### src/rtl/tft_frame_writer_if.sv
// Pixel-stream and SDRAM-controller handshake bundle for tft_frame_writer.
// The master side is the host/controller; the slave side is the frame writer.
interface tft_frame_writer_if;
  logic [15:0] pix_data;
  logic        pix_sof;
  logic [2:0]  pix_page;
  logic        pix_valid;
  logic        pix_ready;
  logic        startup_inc;
  logic        FIFO_RD_req;
  logic        FIFO_full;
  logic [15:0] FIFO_out;
  logic [2:0]  page_set;
  logic [8:0]  row_add_user;
  logic [9:0]  col_add_user;
  logic        startup;
  logic        frame_done;
  logic        clear_busy;

  modport master (
    output pix_data, pix_sof, pix_page, pix_valid, startup_inc, FIFO_RD_req,
    input  pix_ready, FIFO_full, FIFO_out, page_set, row_add_user, col_add_user,
           startup, frame_done, clear_busy
  );

  modport slave (
    input  pix_data, pix_sof, pix_page, pix_valid, startup_inc, FIFO_RD_req,
    output pix_ready, FIFO_full, FIFO_out, page_set, row_add_user, col_add_user,
           startup, frame_done, clear_busy
  );
endinterface

### src/rtl/tft_frame_writer.sv
// Write-side feeder for the TFT SDRAM controller: show-ahead pixel FIFO plus
// write address generation, with a power-up clear of the first frame pages.
module tft_frame_writer #(
  parameter int          H_ACT       = 800,
  parameter int          V_ACT       = 480,
  parameter int          DEPTH       = 16,
  parameter int          CLR_PAGES   = 8,
  parameter logic [15:0] CLEAR_COLOR = 16'h0000
) (
  input logic             clk,
  input logic             rst,
  tft_frame_writer_if.slave bus
);
  localparam int AW = (DEPTH > 1) ? $clog2(DEPTH) : 1;
  localparam int CW = $clog2(DEPTH + 1);
  localparam logic [CW-1:0] DEPTH_C = CW'(DEPTH);
  localparam logic [9:0]    H_LAST  = 10'(H_ACT - 1);
  localparam logic [8:0]    V_LAST  = 9'(V_ACT - 1);
  localparam logic [2:0]    CP_LAST = 3'(CLR_PAGES - 1);

  typedef enum logic {S_CLEAR = 1'b0, S_RUN = 1'b1} state_t;

  logic [19:0]   mem [DEPTH];
  logic [AW-1:0] wr_ptr_r, rd_ptr_r;
  logic [CW-1:0] count_r;
  logic          push_s, pop_s;
  logic [19:0]   head_s;
  logic          head_sof_s;

  state_t        state_r, state_n;
  logic [8:0]    row_r, row_n, row_adv_s;
  logic [9:0]    col_r, col_n, col_adv_s;
  logic [2:0]    cp_r, cp_n, cur_page_r, cur_page_n;
  logic          frame_done_r, frame_done_n;
  logic          col_wrap_s, row_wrap_s;

  assign push_s     = bus.pix_valid & (count_r < DEPTH_C);
  assign pop_s      = bus.FIFO_RD_req & (count_r != {CW{1'b0}});
  assign head_s     = mem[rd_ptr_r];
  assign head_sof_s = (count_r != {CW{1'b0}}) & head_s[19];

  // FIFO storage; pointers alone define validity, so no reset is needed here
  always_ff @(posedge clk) begin
    if (push_s) begin
      mem[wr_ptr_r] <= {bus.pix_sof, bus.pix_page, bus.pix_data};
    end
  end

  // FIFO pointers and occupancy
  always_ff @(posedge clk or negedge rst) begin
    if (!rst) begin
      wr_ptr_r <= {AW{1'b0}};
      rd_ptr_r <= {AW{1'b0}};
      count_r  <= {CW{1'b0}};
    end else begin
      if (push_s) wr_ptr_r <= wr_ptr_r + AW'(1);
      if (pop_s)  rd_ptr_r <= rd_ptr_r + AW'(1);
      case ({push_s, pop_s})
        2'b10:   count_r <= count_r + CW'(1);
        2'b01:   count_r <= count_r - CW'(1);
        default: count_r <= count_r;
      endcase
    end
  end

  assign col_wrap_s = (col_r == H_LAST);
  assign row_wrap_s = (row_r == V_LAST);
  assign col_adv_s  = col_wrap_s ? 10'd0 : col_r + 10'd1;
  assign row_adv_s  = col_wrap_s ? (row_wrap_s ? 9'd0 : row_r + 9'd1) : row_r;

  // Next-state and address counter logic
  always_comb begin
    state_n      = state_r;
    row_n        = row_r;
    col_n        = col_r;
    cp_n         = cp_r;
    cur_page_n   = cur_page_r;
    frame_done_n = 1'b0;
    case (state_r)
      S_CLEAR: begin
        if (bus.startup_inc) begin
          row_n = row_adv_s;
          col_n = col_adv_s;
          if (col_wrap_s && row_wrap_s) begin
            if (cp_r == CP_LAST) begin
              state_n    = S_RUN;
              cur_page_n = 3'd0;
            end else begin
              cp_n = cp_r + 3'd1;
            end
          end else begin
            cp_n = cp_r;
          end
        end else begin
          state_n = S_CLEAR;
        end
      end
      S_RUN: begin
        if (bus.startup_inc) begin
          // A start-of-frame head restarts the page at column 1 after (0,0)
          if (head_sof_s) begin
            row_n      = 9'd0;
            col_n      = 10'd1;
            cur_page_n = head_s[18:16];
          end else begin
            row_n        = row_adv_s;
            col_n        = col_adv_s;
            frame_done_n = col_wrap_s & row_wrap_s;
          end
        end else begin
          frame_done_n = 1'b0;
        end
      end
      default: state_n = S_CLEAR;
    endcase
  end

  // State and address registers
  always_ff @(posedge clk or negedge rst) begin
    if (!rst) begin
      state_r      <= S_CLEAR;
      row_r        <= 9'd0;
      col_r        <= 10'd0;
      cp_r         <= 3'd0;
      cur_page_r   <= 3'd0;
      frame_done_r <= 1'b0;
    end else begin
      state_r      <= state_n;
      row_r        <= row_n;
      col_r        <= col_n;
      cp_r         <= cp_n;
      cur_page_r   <= cur_page_n;
      frame_done_r <= frame_done_n;
    end
  end

  // Output mux: the sof override is visible while the sof word sits at the head
  always_comb begin
    bus.page_set     = cp_r;
    bus.row_add_user = row_r;
    bus.col_add_user = col_r;
    if (state_r == S_RUN) begin
      if (head_sof_s) begin
        bus.page_set     = head_s[18:16];
        bus.row_add_user = 9'd0;
        bus.col_add_user = 10'd0;
      end else begin
        bus.page_set = cur_page_r;
      end
    end else begin
      bus.page_set = cp_r;
    end
  end

  assign bus.pix_ready  = (count_r < DEPTH_C);
  assign bus.FIFO_full  = (state_r == S_RUN) & (count_r != {CW{1'b0}});
  assign bus.FIFO_out   = (state_r == S_RUN) ? head_s[15:0] : CLEAR_COLOR;
  assign bus.startup    = (state_r == S_RUN);
  assign bus.clear_busy = (state_r != S_RUN);
  assign bus.frame_done = frame_done_r;
endmodule

### src/flat_wrapper.sv
// flat-port wrapper written by rule: the top's interface ports become plain ports
module tft_frame_writer_flat 
#(
  parameter int          H_ACT       = 800,
  parameter int          V_ACT       = 480,
  parameter int          DEPTH       = 16,
  parameter int          CLR_PAGES   = 8,
  parameter logic [15:0] CLEAR_COLOR = 16'h0000
)
  (clk, rst, bus_pix_data, bus_pix_sof, bus_pix_page, bus_pix_valid, bus_startup_inc, bus_FIFO_RD_req, bus_pix_ready, bus_FIFO_full, bus_FIFO_out, bus_page_set, bus_row_add_user, bus_col_add_user, bus_startup, bus_frame_done, bus_clear_busy);
  tft_frame_writer_if bus_i ();
  input logic clk;
  input logic rst;
  input wire logic [$bits(bus_i.pix_data)-1:0] bus_pix_data;
  input wire logic [$bits(bus_i.pix_sof)-1:0] bus_pix_sof;
  input wire logic [$bits(bus_i.pix_page)-1:0] bus_pix_page;
  input wire logic [$bits(bus_i.pix_valid)-1:0] bus_pix_valid;
  input wire logic [$bits(bus_i.startup_inc)-1:0] bus_startup_inc;
  input wire logic [$bits(bus_i.FIFO_RD_req)-1:0] bus_FIFO_RD_req;
  output wire logic [$bits(bus_i.pix_ready)-1:0] bus_pix_ready;
  output wire logic [$bits(bus_i.FIFO_full)-1:0] bus_FIFO_full;
  output wire logic [$bits(bus_i.FIFO_out)-1:0] bus_FIFO_out;
  output wire logic [$bits(bus_i.page_set)-1:0] bus_page_set;
  output wire logic [$bits(bus_i.row_add_user)-1:0] bus_row_add_user;
  output wire logic [$bits(bus_i.col_add_user)-1:0] bus_col_add_user;
  output wire logic [$bits(bus_i.startup)-1:0] bus_startup;
  output wire logic [$bits(bus_i.frame_done)-1:0] bus_frame_done;
  output wire logic [$bits(bus_i.clear_busy)-1:0] bus_clear_busy;
  assign bus_i.pix_data = bus_pix_data;
  assign bus_i.pix_sof = bus_pix_sof;
  assign bus_i.pix_page = bus_pix_page;
  assign bus_i.pix_valid = bus_pix_valid;
  assign bus_i.startup_inc = bus_startup_inc;
  assign bus_i.FIFO_RD_req = bus_FIFO_RD_req;
  assign bus_pix_ready = bus_i.pix_ready;
  assign bus_FIFO_full = bus_i.FIFO_full;
  assign bus_FIFO_out = bus_i.FIFO_out;
  assign bus_page_set = bus_i.page_set;
  assign bus_row_add_user = bus_i.row_add_user;
  assign bus_col_add_user = bus_i.col_add_user;
  assign bus_startup = bus_i.startup;
  assign bus_frame_done = bus_i.frame_done;
  assign bus_clear_busy = bus_i.clear_busy;
  tft_frame_writer #(.H_ACT(H_ACT), .V_ACT(V_ACT), .DEPTH(DEPTH), .CLR_PAGES(CLR_PAGES), .CLEAR_COLOR(CLEAR_COLOR)) u_core (.clk(clk), .rst(rst), .bus(bus_i));
endmodule
### config.mk
export PLATFORM = ihp-sg13g2
export DESIGN_NAME = tft_frame_writer_flat
export DESIGN_NICKNAME = d
export VERILOG_FILES = /design/src/rtl/tft_frame_writer_if.sv /design/src/rtl/tft_frame_writer.sv /design/src/flat_wrapper.sv
export SDC_FILE = /design/constraint.sdc
export NUM_CORES = 1
export LEC_CHECK = 0
export BUFFER_PORTS_ARGS = -buffer_cell sg13g2_buf_2
export CORE_UTILIZATION = 35
export DETAILED_ROUTE_END_ITERATION = 12
export PLACE_DENSITY = 0.6
export SLEW_MARGIN = 20
export SYNTH_ARGS = -nofsm -noshare
export SYNTH_HDL_FRONTEND = slang
export SYNTH_SLANG_ARGS = --single-unit
### constraint.sdc
create_clock -name clk -period 2.2 [get_ports clk]
set_input_delay 0.44 -clock clk [delete_from_list [all_inputs] [get_ports clk]]
set_output_delay 0.44 -clock clk [all_outputs]
set_load 0.02 [all_outputs]
==> metrics.txt, run 1 <==
# TYPE chip_impl_metric gauge
chip_impl_metric{name="floorplan.rows",unit=""} 78
chip_impl_metric{name="metal4_wl_post_dr",unit="µm"} 244
chip_impl_metric{name="setup_total_negative_slack",unit="ns"} 0
chip_impl_metric{name="share_of_cells_above_drive_strength_1",unit="%"} 11.2
chip_impl_metric{name="tritoncts_num_sinks",unit=""} 360
chip_impl_metric{name="finish.cell_count_without_fillers",unit=""} 1645
chip_impl_metric{name="wl_metal3",unit="µm"} 25700
chip_impl_metric{name="final_antenna_net_count",unit=""} 0
chip_impl_info{name="path_class",value="register to primary output"} 1
chip_impl_metric{name="power.share.switching",unit="%"} 22.5
chip_impl_metric{name="setup_viol",unit=""} 0
chip_impl_metric{name="dpl.hpwl",unit="µm"} 40200
chip_impl_info{name="cts-root-buf",value="sg13g2_buf_16"} 1
chip_impl_metric{name="placed_cells",unit=""} 1586
chip_impl_metric{name="floorplan.initialDensity",unit="%"} 35.3
chip_impl_metric{name="height_of_the_chip",unit="µm"} 331
chip_impl_metric{name="hold_viol",unit=""} 0
chip_impl_metric{name="via_count",unit=""} 9959
chip_impl_metric{name="crit_path_max_fanout",unit=""} 6
chip_impl_metric{name="drt_wl_total",unit="µm"} 55000
chip_impl_metric{name="routedLengthmetal2",unit="µm"} 29000
chip_impl_metric{name="period_minus_slack",unit="ns"} 2.08
chip_impl_metric{name="floorplan.io_pins",unit=""} 68
chip_impl_info{name="yosysMostFrequentCell",value="sg13g2_dfrbpq_1"} 1
chip_impl_metric{name="synthToLayoutAreaGrowth",unit="%"} 19.0
chip_impl_metric{name="syn-mean-instance-area",unit="µm²"} 26.5
chip_impl_metric{name="synthDominantCellAreaShare",unit="%"} 57.4
chip_impl_metric{name="diodes",unit=""} 0
chip_impl_metric{name="power.sequential.fraction",unit="%"} 50.7
chip_impl_metric{name="relSlewSlack",unit="%"} 79.3
chip_impl_metric{name="pwr_density_cell",unit="nW/µm²"} 765
chip_impl_metric{name="postSynthCellCount",unit=""} 1161
chip_impl_metric{name="final_core_utilization",unit="%"} 42.0
chip_impl_metric{name="gp_congestion",unit=""} 0.480
chip_impl_metric{name="groute.usage.overall",unit="%"} 6.52
chip_impl_metric{name="post-route-drc-count",unit=""} 0
chip_impl_metric{name="antenna_violations_before_repair",unit=""} 0
chip_impl_metric{name="final_cell_area",unit="µm²"} 36600
chip_impl_metric{name="die_x",unit="µm"} 331
chip_impl_metric{name="crit_required",unit="ns"} 1.76
chip_impl_metric{name="cts-buffers-inserted",unit=""} 54
chip_impl_metric{name="port_buffers",unit=""} 67
chip_impl_metric{name="cts-root-to-sink-buffers",unit=""} 3
chip_impl_metric{name="finalMaxSlewViolations",unit=""} 0
chip_impl_metric{name="timing.final.crit_share",unit="%"} 94.4
chip_impl_metric{name="number_of_violations_reported_at_the_end_of_detailed_routing_iteration_0",unit=""} 395
chip_impl_metric{name="clkTransAtPathRegs",unit="ns"} 0.02
chip_impl_metric{name="wire_per_inst",unit="µm"} 33.4
chip_impl_info{name="ys_top_cells_by_count",value="sg13g2_dfrbpq_1 (360), sg13g2_mux2_1 (335), sg13g2_mux4_1 (95)"} 1
chip_impl_metric{name="max_clock_freq",unit="GHz"} 0.482
chip_impl_metric{name="p_leak",unit="nW"} 3410
chip_impl_metric{name="cts_max_level",unit=""} 3
chip_impl_info{name="run_status",value="complete, no violations"} 1
chip_impl_metric{name="clock_skew",unit="ns"} 0.00471
chip_impl_info{name="cp-end-kind",value="primary output"} 1
chip_impl_metric{name="worst-endpoint-arrival",unit="ns"} 1.64
chip_impl_metric{name="vdd_ir_drop_max",unit="mV"} 7.28
chip_impl_metric{name="design.die.area",unit="µm²"} 110000
chip_impl_info{name="critPathLaunchType",value="register"} 1
chip_impl_metric{name="synth.ff_latch_count",unit=""} 360
chip_impl_metric{name="worstMarginPinSlew",unit="ns"} 0.518
chip_impl_metric{name="placed_area",unit="µm²"} 33900
chip_impl_metric{name="ys.warnings.count",unit=""} 1
chip_impl_metric{name="synth_cell_type_count",unit=""} 37
chip_impl_metric{name="share_comb_of_total_power",unit="%"} 28.9
chip_impl_info{name="cts_tree",value="built"} 1
chip_impl_metric{name="yosysSeqAreaShare",unit="%"} 57.4
chip_impl_metric{name="dr_vias_cell",unit=""} 6.05
chip_impl_metric{name="drv_fanout",unit=""} 0
chip_impl_metric{name="total_number_of_tap_cells",unit=""} 0
chip_impl_metric{name="synthesis.area",unit="µm²"} 30700
chip_impl_metric{name="design.core.area",unit="µm²"} 87200
chip_impl_info{name="synth_flop_cell",value="sg13g2_dfrbpq_1"} 1
chip_impl_metric{name="intPower",unit="W"} 0.0217
chip_impl_info{name="hold_path_class",value="register to register"} 1
chip_impl_metric{name="fin_nets",unit=""} 1669
chip_impl_metric{name="clock_power_share",unit="%"} 20.4
chip_impl_metric{name="layout_setup_ws",unit="ns"} 0.124
chip_impl_metric{name="grt_start_max_net_pins",unit=""} 9
chip_impl_info{name="synth.area.top_cells",value="sg13g2_dfrbpq_1 (57%), sg13g2_mux2_1 (20%), sg13g2_mux4_1 (12%)"} 1
chip_impl_metric{name="detail_route.first_pass.iterations",unit=""} 4
chip_impl_info{name="yosys.area.top_type",value="sg13g2_dfrbpq_1"} 1
chip_impl_metric{name="grt_pass1_wl",unit="µm"} 83800
chip_impl_metric{name="maxCapViolCount",unit=""} 0
chip_impl_info{name="grt_setup_unrepaired",value="false"} 1
chip_impl_metric{name="via_count_of_the_first_global_routing_pass",unit=""} 11100
chip_impl_metric{name="clkLatencyLatePin",unit="ns"} 0.28
chip_impl_metric{name="p_sw",unit="W"} 0.00628
chip_impl_metric{name="place_ws",unit="ns"} 0.155
chip_impl_metric{name="grt-ovfl-total",unit=""} 0
-- logic make-up after synthesis --
kind of cell | Yosys count | synth area share [%]
AOI/OAI and AO/OA | 52 | 1.66
xor gates and xnor gates | 12 | 0.566
buffers and inverters | 137 | 3.76
DFF | 360 | 57.4
muxes | 430 | 31.5
other | 1 | 0.0236
and+or+nand+nor | 169 | 5.09
-- final timing paths --
check                      cells after the start               start                 end  slack [ns]
max                                            9  u_core.rd_ptr_r[0]     bus_page_set[0]        0.12
min                                            1   u_core.count_r[3]   u_core.count_r[3]        0.29
max reg2reg                                   10  u_core.rd_ptr_r[0]     u_core.row_r[5]        0.45
min reg2reg                                    1   u_core.count_r[3]   u_core.count_r[3]        0.29
max in group asynchronous                      3                 rst  u_core.wr_ptr_r[1]        1.28
min in group asynchronous                      1                 rst     u_core.col_r[9]        0.37
-- layout make-up --
class                   instances  area, µm²
tie cells                     320       2320
flip-flops and latches        360      17600
repair buffers                232       2020
clock buffers                  57       2590
fillers                      5027      50600
multi-input cells             663      11900
inverters                      13       70.8
-- power groups by stage --
stage / Combinational, W / Sequential (W) / Clock [W]
3_3_place_gp: 0.00802 / 0.0142 / 0
3_5_place_dp: 0.00809 / 0.0143 / 0
6_report: 0.00809 / 0.0142 / 0.00570
5_1_grt: 0.00874 / 0.0144 / 0.00600
2_1_floorplan: 0.00646 / 0.0138 / 0
4_1_cts: 0.00819 / 0.0142 / 0.00577
-- cells in the final DEF, fill, tap and decap left out, drive strengths merged, types with 7 or more instances in the layout --
cell / n
a21o: 7
a21oi: 12
a22oi: 8
and2: 33
buf: 289
dfrbpq: 360
inv: 13
mux2: 335
mux4: 95
nand2: 23
nand3: 14
nand4: 11
nor2: 36
nor2b: 10
nor3: 9
o21ai: 25
tiehi: 320
xnor2: 9
-- metrics by stage --
step / hold slack (ns) / power (W)
2_1_floorplan: 0.270 / 0.0202
3_3_place_gp: 0.282 / 0.0223
3_5_place_dp: 0.288 / 0.0224
4_1_cts: 0.294 / 0.0282
5_1_grt: 0.299 / 0.0292
6_report: 0.292 / 0.0280
-- metal layers --
layer / up-vias / global-route usage [%] / part of all wire (%)
Metal2: 4628 / 15.5 / 53
Metal5: - / 0 / 0.016
Metal1: 5271 / - / -
Metal3: 56 / 11.0 / 47
Metal4: 4 / 0 / 0.44
-- worst max-delay path: stages, from the launching register on --
cell             delay [ns]
sg13g2_dfrbpq_2        0.22
sg13g2_buf_1           0.09
sg13g2_mux4_1          0.20
sg13g2_nor2_1          0.04
sg13g2_or3_1           0.18
sg13g2_a22oi_1         0.09
sg13g2_buf_2           0.12
sg13g2_mux2_1          0.17
sg13g2_mux2_1          0.14
sg13g2_buf_2           0.11
-- state kept, by name (all words and copies together) (netlist names) --
name and flops:
u_core.bus.startup 1, u_core.bus.frame_done 1, u_core.row_r 9, u_core.col_r 10, u_core.wr_ptr_r 4, u_core.cur_page_r 3, u_core.rd_ptr_r 4, u_core.count_r 5
u_core.mem 320, u_core.cp_r 3
-- timing repair --
item	CTS	global route
setup endpoints to repair	24	8
hold buffers	0	0
pin swaps	0	1
gates resized for setup	14	4
setup buffers	0	2
Power figures use the tool's default switching activity.
==> run 2: changes to the inputs <==
--- a/config.mk
+++ b/config.mk
@@ -6,9 +6,10 @@
 export NUM_CORES = 1
 export LEC_CHECK = 0
 export BUFFER_PORTS_ARGS = -buffer_cell sg13g2_buf_2
+export CORE_MARGIN = 20
 export CORE_UTILIZATION = 35
 export DETAILED_ROUTE_END_ITERATION = 12
-export PLACE_DENSITY = 0.6
+export PLACE_DENSITY = 0.57
 export SLEW_MARGIN = 20
 export SYNTH_ARGS = -nofsm -noshare
 export SYNTH_HDL_FRONTEND = slang
==> metrics.txt, run 2 (synthesis gave the netlist of run 1 again) <==
# TYPE chip_impl_metric gauge
chip_impl_metric{name="via_count_of_the_first_global_routing_pass",unit=""} 11100
chip_impl_metric{name="p_leak",unit="nW"} 3350
chip_impl_metric{name="floorplan.initialDensity",unit="%"} 35.7
chip_impl_metric{name="clkLatencyLatePin",unit="ns"} 0.28
chip_impl_metric{name="setup.reg_to_reg.worst_slack",unit="ns"} 0.53
chip_impl_info{name="critPathLaunchType",value="register"} 1
chip_impl_metric{name="cts-buffers-inserted",unit=""} 54
chip_impl_metric{name="total_number_of_tap_cells",unit=""} 0
chip_impl_metric{name="drt_wl_total",unit="µm"} 56000
chip_impl_metric{name="port_buffers",unit=""} 67
chip_impl_metric{name="fin_nets",unit=""} 1669
chip_impl_info{name="cts-root-buf",value="sg13g2_buf_16"} 1
chip_impl_metric{name="hold_viol",unit=""} 0
chip_impl_metric{name="design.core.area",unit="µm²"} 86200
chip_impl_metric{name="gp_congestion",unit=""} 0.471
chip_impl_metric{name="design.die.area",unit="µm²"} 113000
chip_impl_info{name="hold_path_startpoint",value="u_core.count_r[3]"} 1
chip_impl_metric{name="largest_register_ff_count",unit=""} 320
chip_impl_info{name="largest-register",value="u_core.mem"} 1
chip_impl_metric{name="vdd_ir_drop_max",unit="mV"} 7.43
chip_impl_metric{name="die_x",unit="µm"} 336
chip_impl_metric{name="setup_viol",unit=""} 0
chip_impl_metric{name="pwr_density_cell",unit="nW/µm²"} 766
chip_impl_metric{name="postCtsHoldBufs",unit=""} 0
chip_impl_metric{name="final_antenna_net_count",unit=""} 0
chip_impl_info{name="cts_tree",value="built"} 1
chip_impl_metric{name="number_of_violations_reported_at_the_end_of_detailed_routing_iteration_0",unit=""} 343
chip_impl_metric{name="groute.usage.overall",unit="%"} 6.50
chip_impl_metric{name="wire_per_inst",unit="µm"} 34.0
chip_impl_metric{name="tritoncts_num_sinks",unit=""} 360
chip_impl_metric{name="diodes",unit=""} 0
chip_impl_info{name="path_class",value="register to primary output"} 1
chip_impl_metric{name="r2r_cell_count",unit=""} 5
chip_impl_metric{name="clock_power_share",unit="%"} 20.4
chip_impl_info{name="biggestRegsByFlops",value="u_core.mem: 320 flops, u_core.col_r: 10 flops, u_core.row_r: 9 flops"} 1
chip_impl_info{name="grt_setup_unrepaired",value="true"} 1
chip_impl_info{name="layout.cells.most_common",value="sg13g2_dfrbpq_1"} 1
chip_impl_metric{name="final_cell_area",unit="µm²"} 36700
chip_impl_metric{name="period_minus_slack",unit="ns"} 2.08
chip_impl_metric{name="power.sequential.fraction",unit="%"} 50.6
chip_impl_metric{name="worstMarginPinSlew",unit="ns"} 0.542
chip_impl_metric{name="relSlewSlack",unit="%"} 78.4
chip_impl_metric{name="detail_route.first_pass.iterations",unit=""} 4
chip_impl_metric{name="clock_skew",unit="ns"} 0.00657
chip_impl_metric{name="placed_area",unit="µm²"} 33900
chip_impl_info{name="layout.cells.most_common_list",value="sg13g2_dfrbpq_1 (359), sg13g2_mux2_1 (335), sg13g2_tiehi (320)"} 1
chip_impl_metric{name="grt-ovfl-total",unit=""} 0
chip_impl_metric{name="dr_vias_cell",unit=""} 6.00
chip_impl_metric{name="drv_fanout",unit=""} 0
chip_impl_info{name="rr_startpoint",value="u_core.count_r[4]"} 1
chip_impl_metric{name="grt_start_max_net_pins",unit=""} 9
chip_impl_metric{name="setup_total_negative_slack",unit="ns"} 0
chip_impl_metric{name="power.share.switching",unit="%"} 22.5
chip_impl_metric{name="worst-endpoint-arrival",unit="ns"} 1.64
chip_impl_metric{name="antenna_violations_before_repair",unit=""} 0
chip_impl_metric{name="holdPathStages",unit=""} 1
chip_impl_metric{name="share_of_cells_above_drive_strength_1",unit="%"} 11.6
chip_impl_metric{name="intPower",unit="W"} 0.0218
chip_impl_metric{name="synthToLayoutAreaGrowth",unit="%"} 19.3
chip_impl_metric{name="post-route-drc-count",unit=""} 0
chip_impl_metric{name="max_clock_freq",unit="GHz"} 0.481
chip_impl_info{name="cp-end-kind",value="primary output"} 1
chip_impl_metric{name="cts_max_level",unit=""} 3
chip_impl_info{name="holdPathEnd",value="u_core.count_r[3]"} 1
chip_impl_metric{name="finalMaxSlewViolations",unit=""} 0
chip_impl_metric{name="crit_path_max_fanout",unit=""} 6
chip_impl_info{name="hold_path_class",value="register to register"} 1
chip_impl_metric{name="timing.final.crit_share",unit="%"} 94.5
chip_impl_info{name="r2r-end",value="u_core.mem[3][5]"} 1
chip_impl_metric{name="dpl.hpwl",unit="µm"} 41100
chip_impl_metric{name="floorplan.io_pins",unit=""} 68
chip_impl_metric{name="maxCapViolCount",unit=""} 0
chip_impl_metric{name="grt_pass1_wl",unit="µm"} 84600
chip_impl_metric{name="floorplan.rows",unit=""} 77
chip_impl_metric{name="share_comb_of_total_power",unit="%"} 29.0
chip_impl_metric{name="crit_required",unit="ns"} 1.76
chip_impl_metric{name="cts-root-to-sink-buffers",unit=""} 3
chip_impl_metric{name="p_sw",unit="W"} 0.00632
chip_impl_info{name="run_status",value="complete, no violations"} 1
chip_impl_metric{name="height_of_the_chip",unit="µm"} 336
chip_impl_metric{name="clkTransAtPathRegs",unit="ns"} 0.03
chip_impl_metric{name="via_count",unit=""} 9865
==> run 2: changes by cell type in the layout (fill, tap and decap cells not counted) <==
cell and delta:
sg13g2_dfrbpq_2 -1, sg13g2_buf_1 -5, sg13g2_buf_4 +1, sg13g2_a21o_1 -1, sg13g2_buf_8 +5, sg13g2_dfrbpq_1 +1
sg13g2_buf_2 -1, sg13g2_a21o_2 +1
==> run 2: power groups by stage <==
stage | clock network (W) | logic, W | registers, W
global placement | 0 | 0.00800 | 0.0143
detailed placement | 0 | 0.00810 | 0.0143
global route | 0.00602 | 0.00888 | 0.0144
CTS | 0.00580 | 0.00825 | 0.0142
floorplan | 0 | 0.00646 | 0.0138
finish | 0.00573 | 0.00815 | 0.0142
==> run 2: layer usage <==
layer | GRT usage, % | routed length [µm] | part of all wire (%) | vias to the layer above
Metal3 | 11.2 | 25900 | 46 | 57
Metal5 | 0 | 0 | 0 | -
Metal1 | - | - | - | 5266
Metal2 | 15.2 | 29600 | 53 | 4542
Metal4 | 0 | 421 | 0.75 | 0
==> run 2: worst max path at each step <==
stage | from | endpoint | cells after the start
after floorplan | u_core.rd_ptr_r[0] | bus_FIFO_out[6] | 7
after global placement | u_core.rd_ptr_r[0] | bus_page_set[0] | 7
after detailed placement | u_core.rd_ptr_r[0] | bus_page_set[0] | 7
after CTS | u_core.rd_ptr_r[0] | bus_FIFO_out[2] | 6
after global routing | u_core.rd_ptr_r[0] | bus_page_set[0] | 9
final | u_core.rd_ptr_r[0] | bus_page_set[0] | 9
==> run 2: through the flow <==
step	hold WS (ns)	setup WS, ns	instances	util, %	power (W)
detailed placement	0.286	0.110	1585	39.4	0.0224
global placement	0.286	0.156	1585	39.4	0.0223
finish	0.288	0.122	1645	42.5	0.0281
global route	0.302	-0.0448	1645	42.5	0.0293
floorplan	0.270	0.430	1480	-	0.0202
CTS	0.294	0.000522	1643	42.5	0.0283
==> run 2: critical path: stages (launching register included) <==
cell	delay [ns]
sg13g2_dfrbpq_2	0.22
sg13g2_buf_1	0.09
sg13g2_mux4_1	0.21
sg13g2_nor2_1	0.04
sg13g2_or3_1	0.18
sg13g2_a22oi_1	0.13
sg13g2_buf_8	0.11
sg13g2_mux2_1	0.16
sg13g2_mux2_1	0.12
sg13g2_buf_2	0.11
==> run 2: area by class of cell <==
cell class                      count  area, µm²
Tie cell                          320       2320
Sequential cell                   360      17600
Multi-Input combinational cell    663      12000
Fill cell                        4922      49500
Inverter                           13       70.8
Clock buffer                       57       2590
Timing Repair Buffer              232       2110
==> run 2: what timing repair did <==
action / in CTS / in global routing
pin swaps: 1 / 2
setup buffers: 1 / 2
gates resized for setup: 14 / 17
endpoints found under the setup margin: 22 / 26
==> run 3: changes to the inputs <==
--- a/config.mk
+++ b/config.mk
@@ -6,7 +6,7 @@
 export NUM_CORES = 1
 export LEC_CHECK = 0
 export BUFFER_PORTS_ARGS = -buffer_cell sg13g2_buf_2
-export CORE_MARGIN = 20
+export CORE_MARGIN = 18
 export CORE_UTILIZATION = 35
 export DETAILED_ROUTE_END_ITERATION = 12
 export PLACE_DENSITY = 0.57
==> metrics.txt, run 3 (synthesis gave the netlist of run 1 again) <==
# TYPE chip_impl_metric gauge
chip_impl_metric{name="die_x",unit="µm"} 332
chip_impl_metric{name="diodes",unit=""} 0
chip_impl_metric{name="power.sequential.fraction",unit="%"} 50.6
chip_impl_metric{name="clkTransAtPathRegs",unit="ns"} 0.03
chip_impl_metric{name="finalMaxSlewViolations",unit=""} 0
chip_impl_metric{name="dpl.hpwl",unit="µm"} 39900
chip_impl_metric{name="via_count_of_the_first_global_routing_pass",unit=""} 11000
chip_impl_metric{name="setup_total_negative_slack",unit="ns"} 0
chip_impl_metric{name="hold_viol",unit=""} 0
chip_impl_metric{name="pwr_density_cell",unit="nW/µm²"} 764
chip_impl_metric{name="period_minus_slack",unit="ns"} 2.07
chip_impl_metric{name="fin_nets",unit=""} 1667
chip_impl_metric{name="grt-ovfl-total",unit=""} 0
chip_impl_metric{name="dr_vias_cell",unit=""} 5.99
chip_impl_metric{name="maxCapViolCount",unit=""} 0
chip_impl_metric{name="share_comb_of_total_power",unit="%"} 29.0
chip_impl_metric{name="layout_setup_ws",unit="ns"} 0.132
chip_impl_info{name="largest-register",value="u_core.mem"} 1
chip_impl_metric{name="p_leak",unit="nW"} 3410
chip_impl_info{name="cts-root-buf",value="sg13g2_buf_16"} 1
chip_impl_metric{name="design.core.area",unit="µm²"} 87300
chip_impl_info{name="hold_path_class",value="register to register"} 1
chip_impl_metric{name="floorplan.io_pins",unit=""} 68
chip_impl_info{name="cp-end-kind",value="primary output"} 1
chip_impl_metric{name="drv_fanout",unit=""} 0
chip_impl_info{name="biggestRegsByFlops",value="u_core.mem: 320 flops, u_core.col_r: 10 flops, u_core.row_r: 9 flops"} 1
chip_impl_metric{name="setup_viol",unit=""} 0
chip_impl_metric{name="share_of_cells_above_drive_strength_1",unit="%"} 11.9
chip_impl_metric{name="design.die.area",unit="µm²"} 110000
chip_impl_metric{name="floorplan.rows",unit=""} 78
chip_impl_metric{name="relSlewSlack",unit="%"} 81.7
chip_impl_metric{name="wire_per_inst",unit="µm"} 33.8
chip_impl_metric{name="groute.usage.overall",unit="%"} 6.58
chip_impl_info{name="grt_setup_unrepaired",value="false"} 1
chip_impl_metric{name="via_count",unit=""} 9847
chip_impl_info{name="critPathLaunchType",value="register"} 1
chip_impl_metric{name="total_number_of_tap_cells",unit=""} 0
chip_impl_metric{name="height_of_the_chip",unit="µm"} 332
chip_impl_metric{name="final_antenna_net_count",unit=""} 0
chip_impl_metric{name="post-route-drc-count",unit=""} 0
chip_impl_metric{name="floorplan.initialDensity",unit="%"} 35.2
chip_impl_metric{name="intPower",unit="W"} 0.0217
chip_impl_metric{name="largest_register_ff_count",unit=""} 320
chip_impl_metric{name="clock_power_share",unit="%"} 20.4
chip_impl_metric{name="grt_start_max_net_pins",unit=""} 9
chip_impl_metric{name="grt_pass1_wl",unit="µm"} 84600
chip_impl_info{name="path_class",value="register to primary output"} 1
chip_impl_metric{name="cts-buffers-inserted",unit=""} 54
chip_impl_metric{name="detail_route.first_pass.iterations",unit=""} 4
chip_impl_info{name="run_status",value="complete, no violations"} 1
chip_impl_metric{name="p_sw",unit="W"} 0.00631
chip_impl_metric{name="gp_congestion",unit=""} 0.478
chip_impl_metric{name="number_of_violations_reported_at_the_end_of_detailed_routing_iteration_0",unit=""} 338
chip_impl_info{name="layout.cells.most_common",value="sg13g2_dfrbpq_1"} 1
chip_impl_metric{name="cts_max_level",unit=""} 3
chip_impl_metric{name="worst-endpoint-arrival",unit="ns"} 1.63
chip_impl_metric{name="cts-root-to-sink-buffers",unit=""} 3
chip_impl_metric{name="drt_wl_total",unit="µm"} 55500
chip_impl_metric{name="max_clock_freq",unit="GHz"} 0.483
chip_impl_info{name="cts_tree",value="built"} 1
chip_impl_metric{name="synthToLayoutAreaGrowth",unit="%"} 19.3
chip_impl_metric{name="power.share.switching",unit="%"} 22.5
chip_impl_metric{name="port_buffers",unit=""} 67
chip_impl_metric{name="setup.reg_to_reg.worst_slack",unit="ns"} 0.53
chip_impl_metric{name="clkLatencyLatePin",unit="ns"} 0.28
chip_impl_metric{name="tritoncts_num_sinks",unit=""} 360
chip_impl_metric{name="finalPower",unit="W"} 0.0280
chip_impl_info{name="layout.cells.most_common_list",value="sg13g2_dfrbpq_1 (357), sg13g2_mux2_1 (335), sg13g2_tiehi (320)"} 1
chip_impl_metric{name="crit_required",unit="ns"} 1.76
chip_impl_metric{name="timing.final.crit_share",unit="%"} 94.0
chip_impl_metric{name="antenna_violations_before_repair",unit=""} 0
chip_impl_metric{name="clock_skew",unit="ns"} 0.00683
chip_impl_metric{name="vdd_ir_drop_max",unit="mV"} 7.48
chip_impl_metric{name="worstMarginPinSlew",unit="ns"} 0.458
chip_impl_metric{name="place_ws",unit="ns"} 0.144
chip_impl_metric{name="crit_path_max_fanout",unit=""} 8
run 3: final timing paths:
check | start | end | cells after the start
worst max-delay path | u_core.rd_ptr_r[0] | bus_FIFO_out[15] | 7
max in group asynchronous | rst | u_core.rd_ptr_r[0] | 3
min in group asynchronous | rst | u_core.row_r[3] | 1
worst min register to register | u_core.cur_page_r[1] | u_core.cur_page_r[1] | 2
worst min-delay path | u_core.cur_page_r[1] | u_core.cur_page_r[1] | 2
worst max register to register | u_core.count_r[4] | u_core.mem[1][6] | 7
run 3: layout make-up:
| type | count | area (µm²) |
|---|---|---|
| Clock buffer | 57 | 2590 |
| Tie cell | 320 | 2320 |
| Sequential cell | 360 | 17600 |
| Multi-Input combinational cell | 663 | 12000 |
| Fill cell | 5056 | 50600 |
| Timing Repair Buffer | 230 | 2120 |
| Inverter | 13 | 70.8 |
run 3: through the flow:
stage / util (%) / hold slack [ns] / cell area [µm²] / std cells
2_1_floorplan: - / 0.270 / 33100 / 1480
3_3_place_gp: 39.0 / 0.284 / 34000 / 1583
3_5_place_dp: 39.0 / 0.287 / 34000 / 1583
4_1_cts: 42.0 / 0.292 / 36600 / 1642
5_1_grt: 42.0 / 0.307 / 36700 / 1643
6_report: 42.0 / 0.293 / 36700 / 1643
run 3: repair_timing:
| item | CTS | global route |
|---|---|---|
| resized for setup | 7 | 10 |
| setup endpoints to repair | 17 | 29 |
| setup buffers | 2 | 1 |
| pin swaps | 1 | 0 |
| hold buffers | 0 | 0 |
run 3: critical path, cell delays in order, from the launching register on:
cell and delay [ns]:
sg13g2_dfrbpq_2 0.22, sg13g2_buf_8 0.11, sg13g2_buf_8 0.10, sg13g2_buf_2 0.23, sg13g2_mux4_1 0.29, sg13g2_mux4_1 0.21
sg13g2_and2_1 0.09, sg13g2_buf_2 0.10
run 3: layer usage:
| layer | vias to the layer above | share of wire [%] | wire length, µm | GRT usage, % |
|---|---|---|---|---|
| Metal5 | - | 0 | 0 | 0 |
| Metal3 | 39 | 48 | 26400 | 11.4 |
| Metal4 | 0 | 0.34 | 186 | 0 |
| Metal1 | 5258 | - | - | - |
| Metal2 | 4550 | 52 | 28900 | 15.3 |
run 3: power by group through the flow:
| stage | Sequential, W | Combinational (W) | Clock [W] |
|---|---|---|---|
| CTS | 0.0142 | 0.00823 | 0.00579 |
| floorplan | 0.0138 | 0.00646 | 0 |
| finish | 0.0142 | 0.00813 | 0.00572 |
| global placement | 0.0143 | 0.00807 | 0 |
| detailed placement | 0.0143 | 0.00814 | 0 |
| global route | 0.0144 | 0.00882 | 0.00603 |
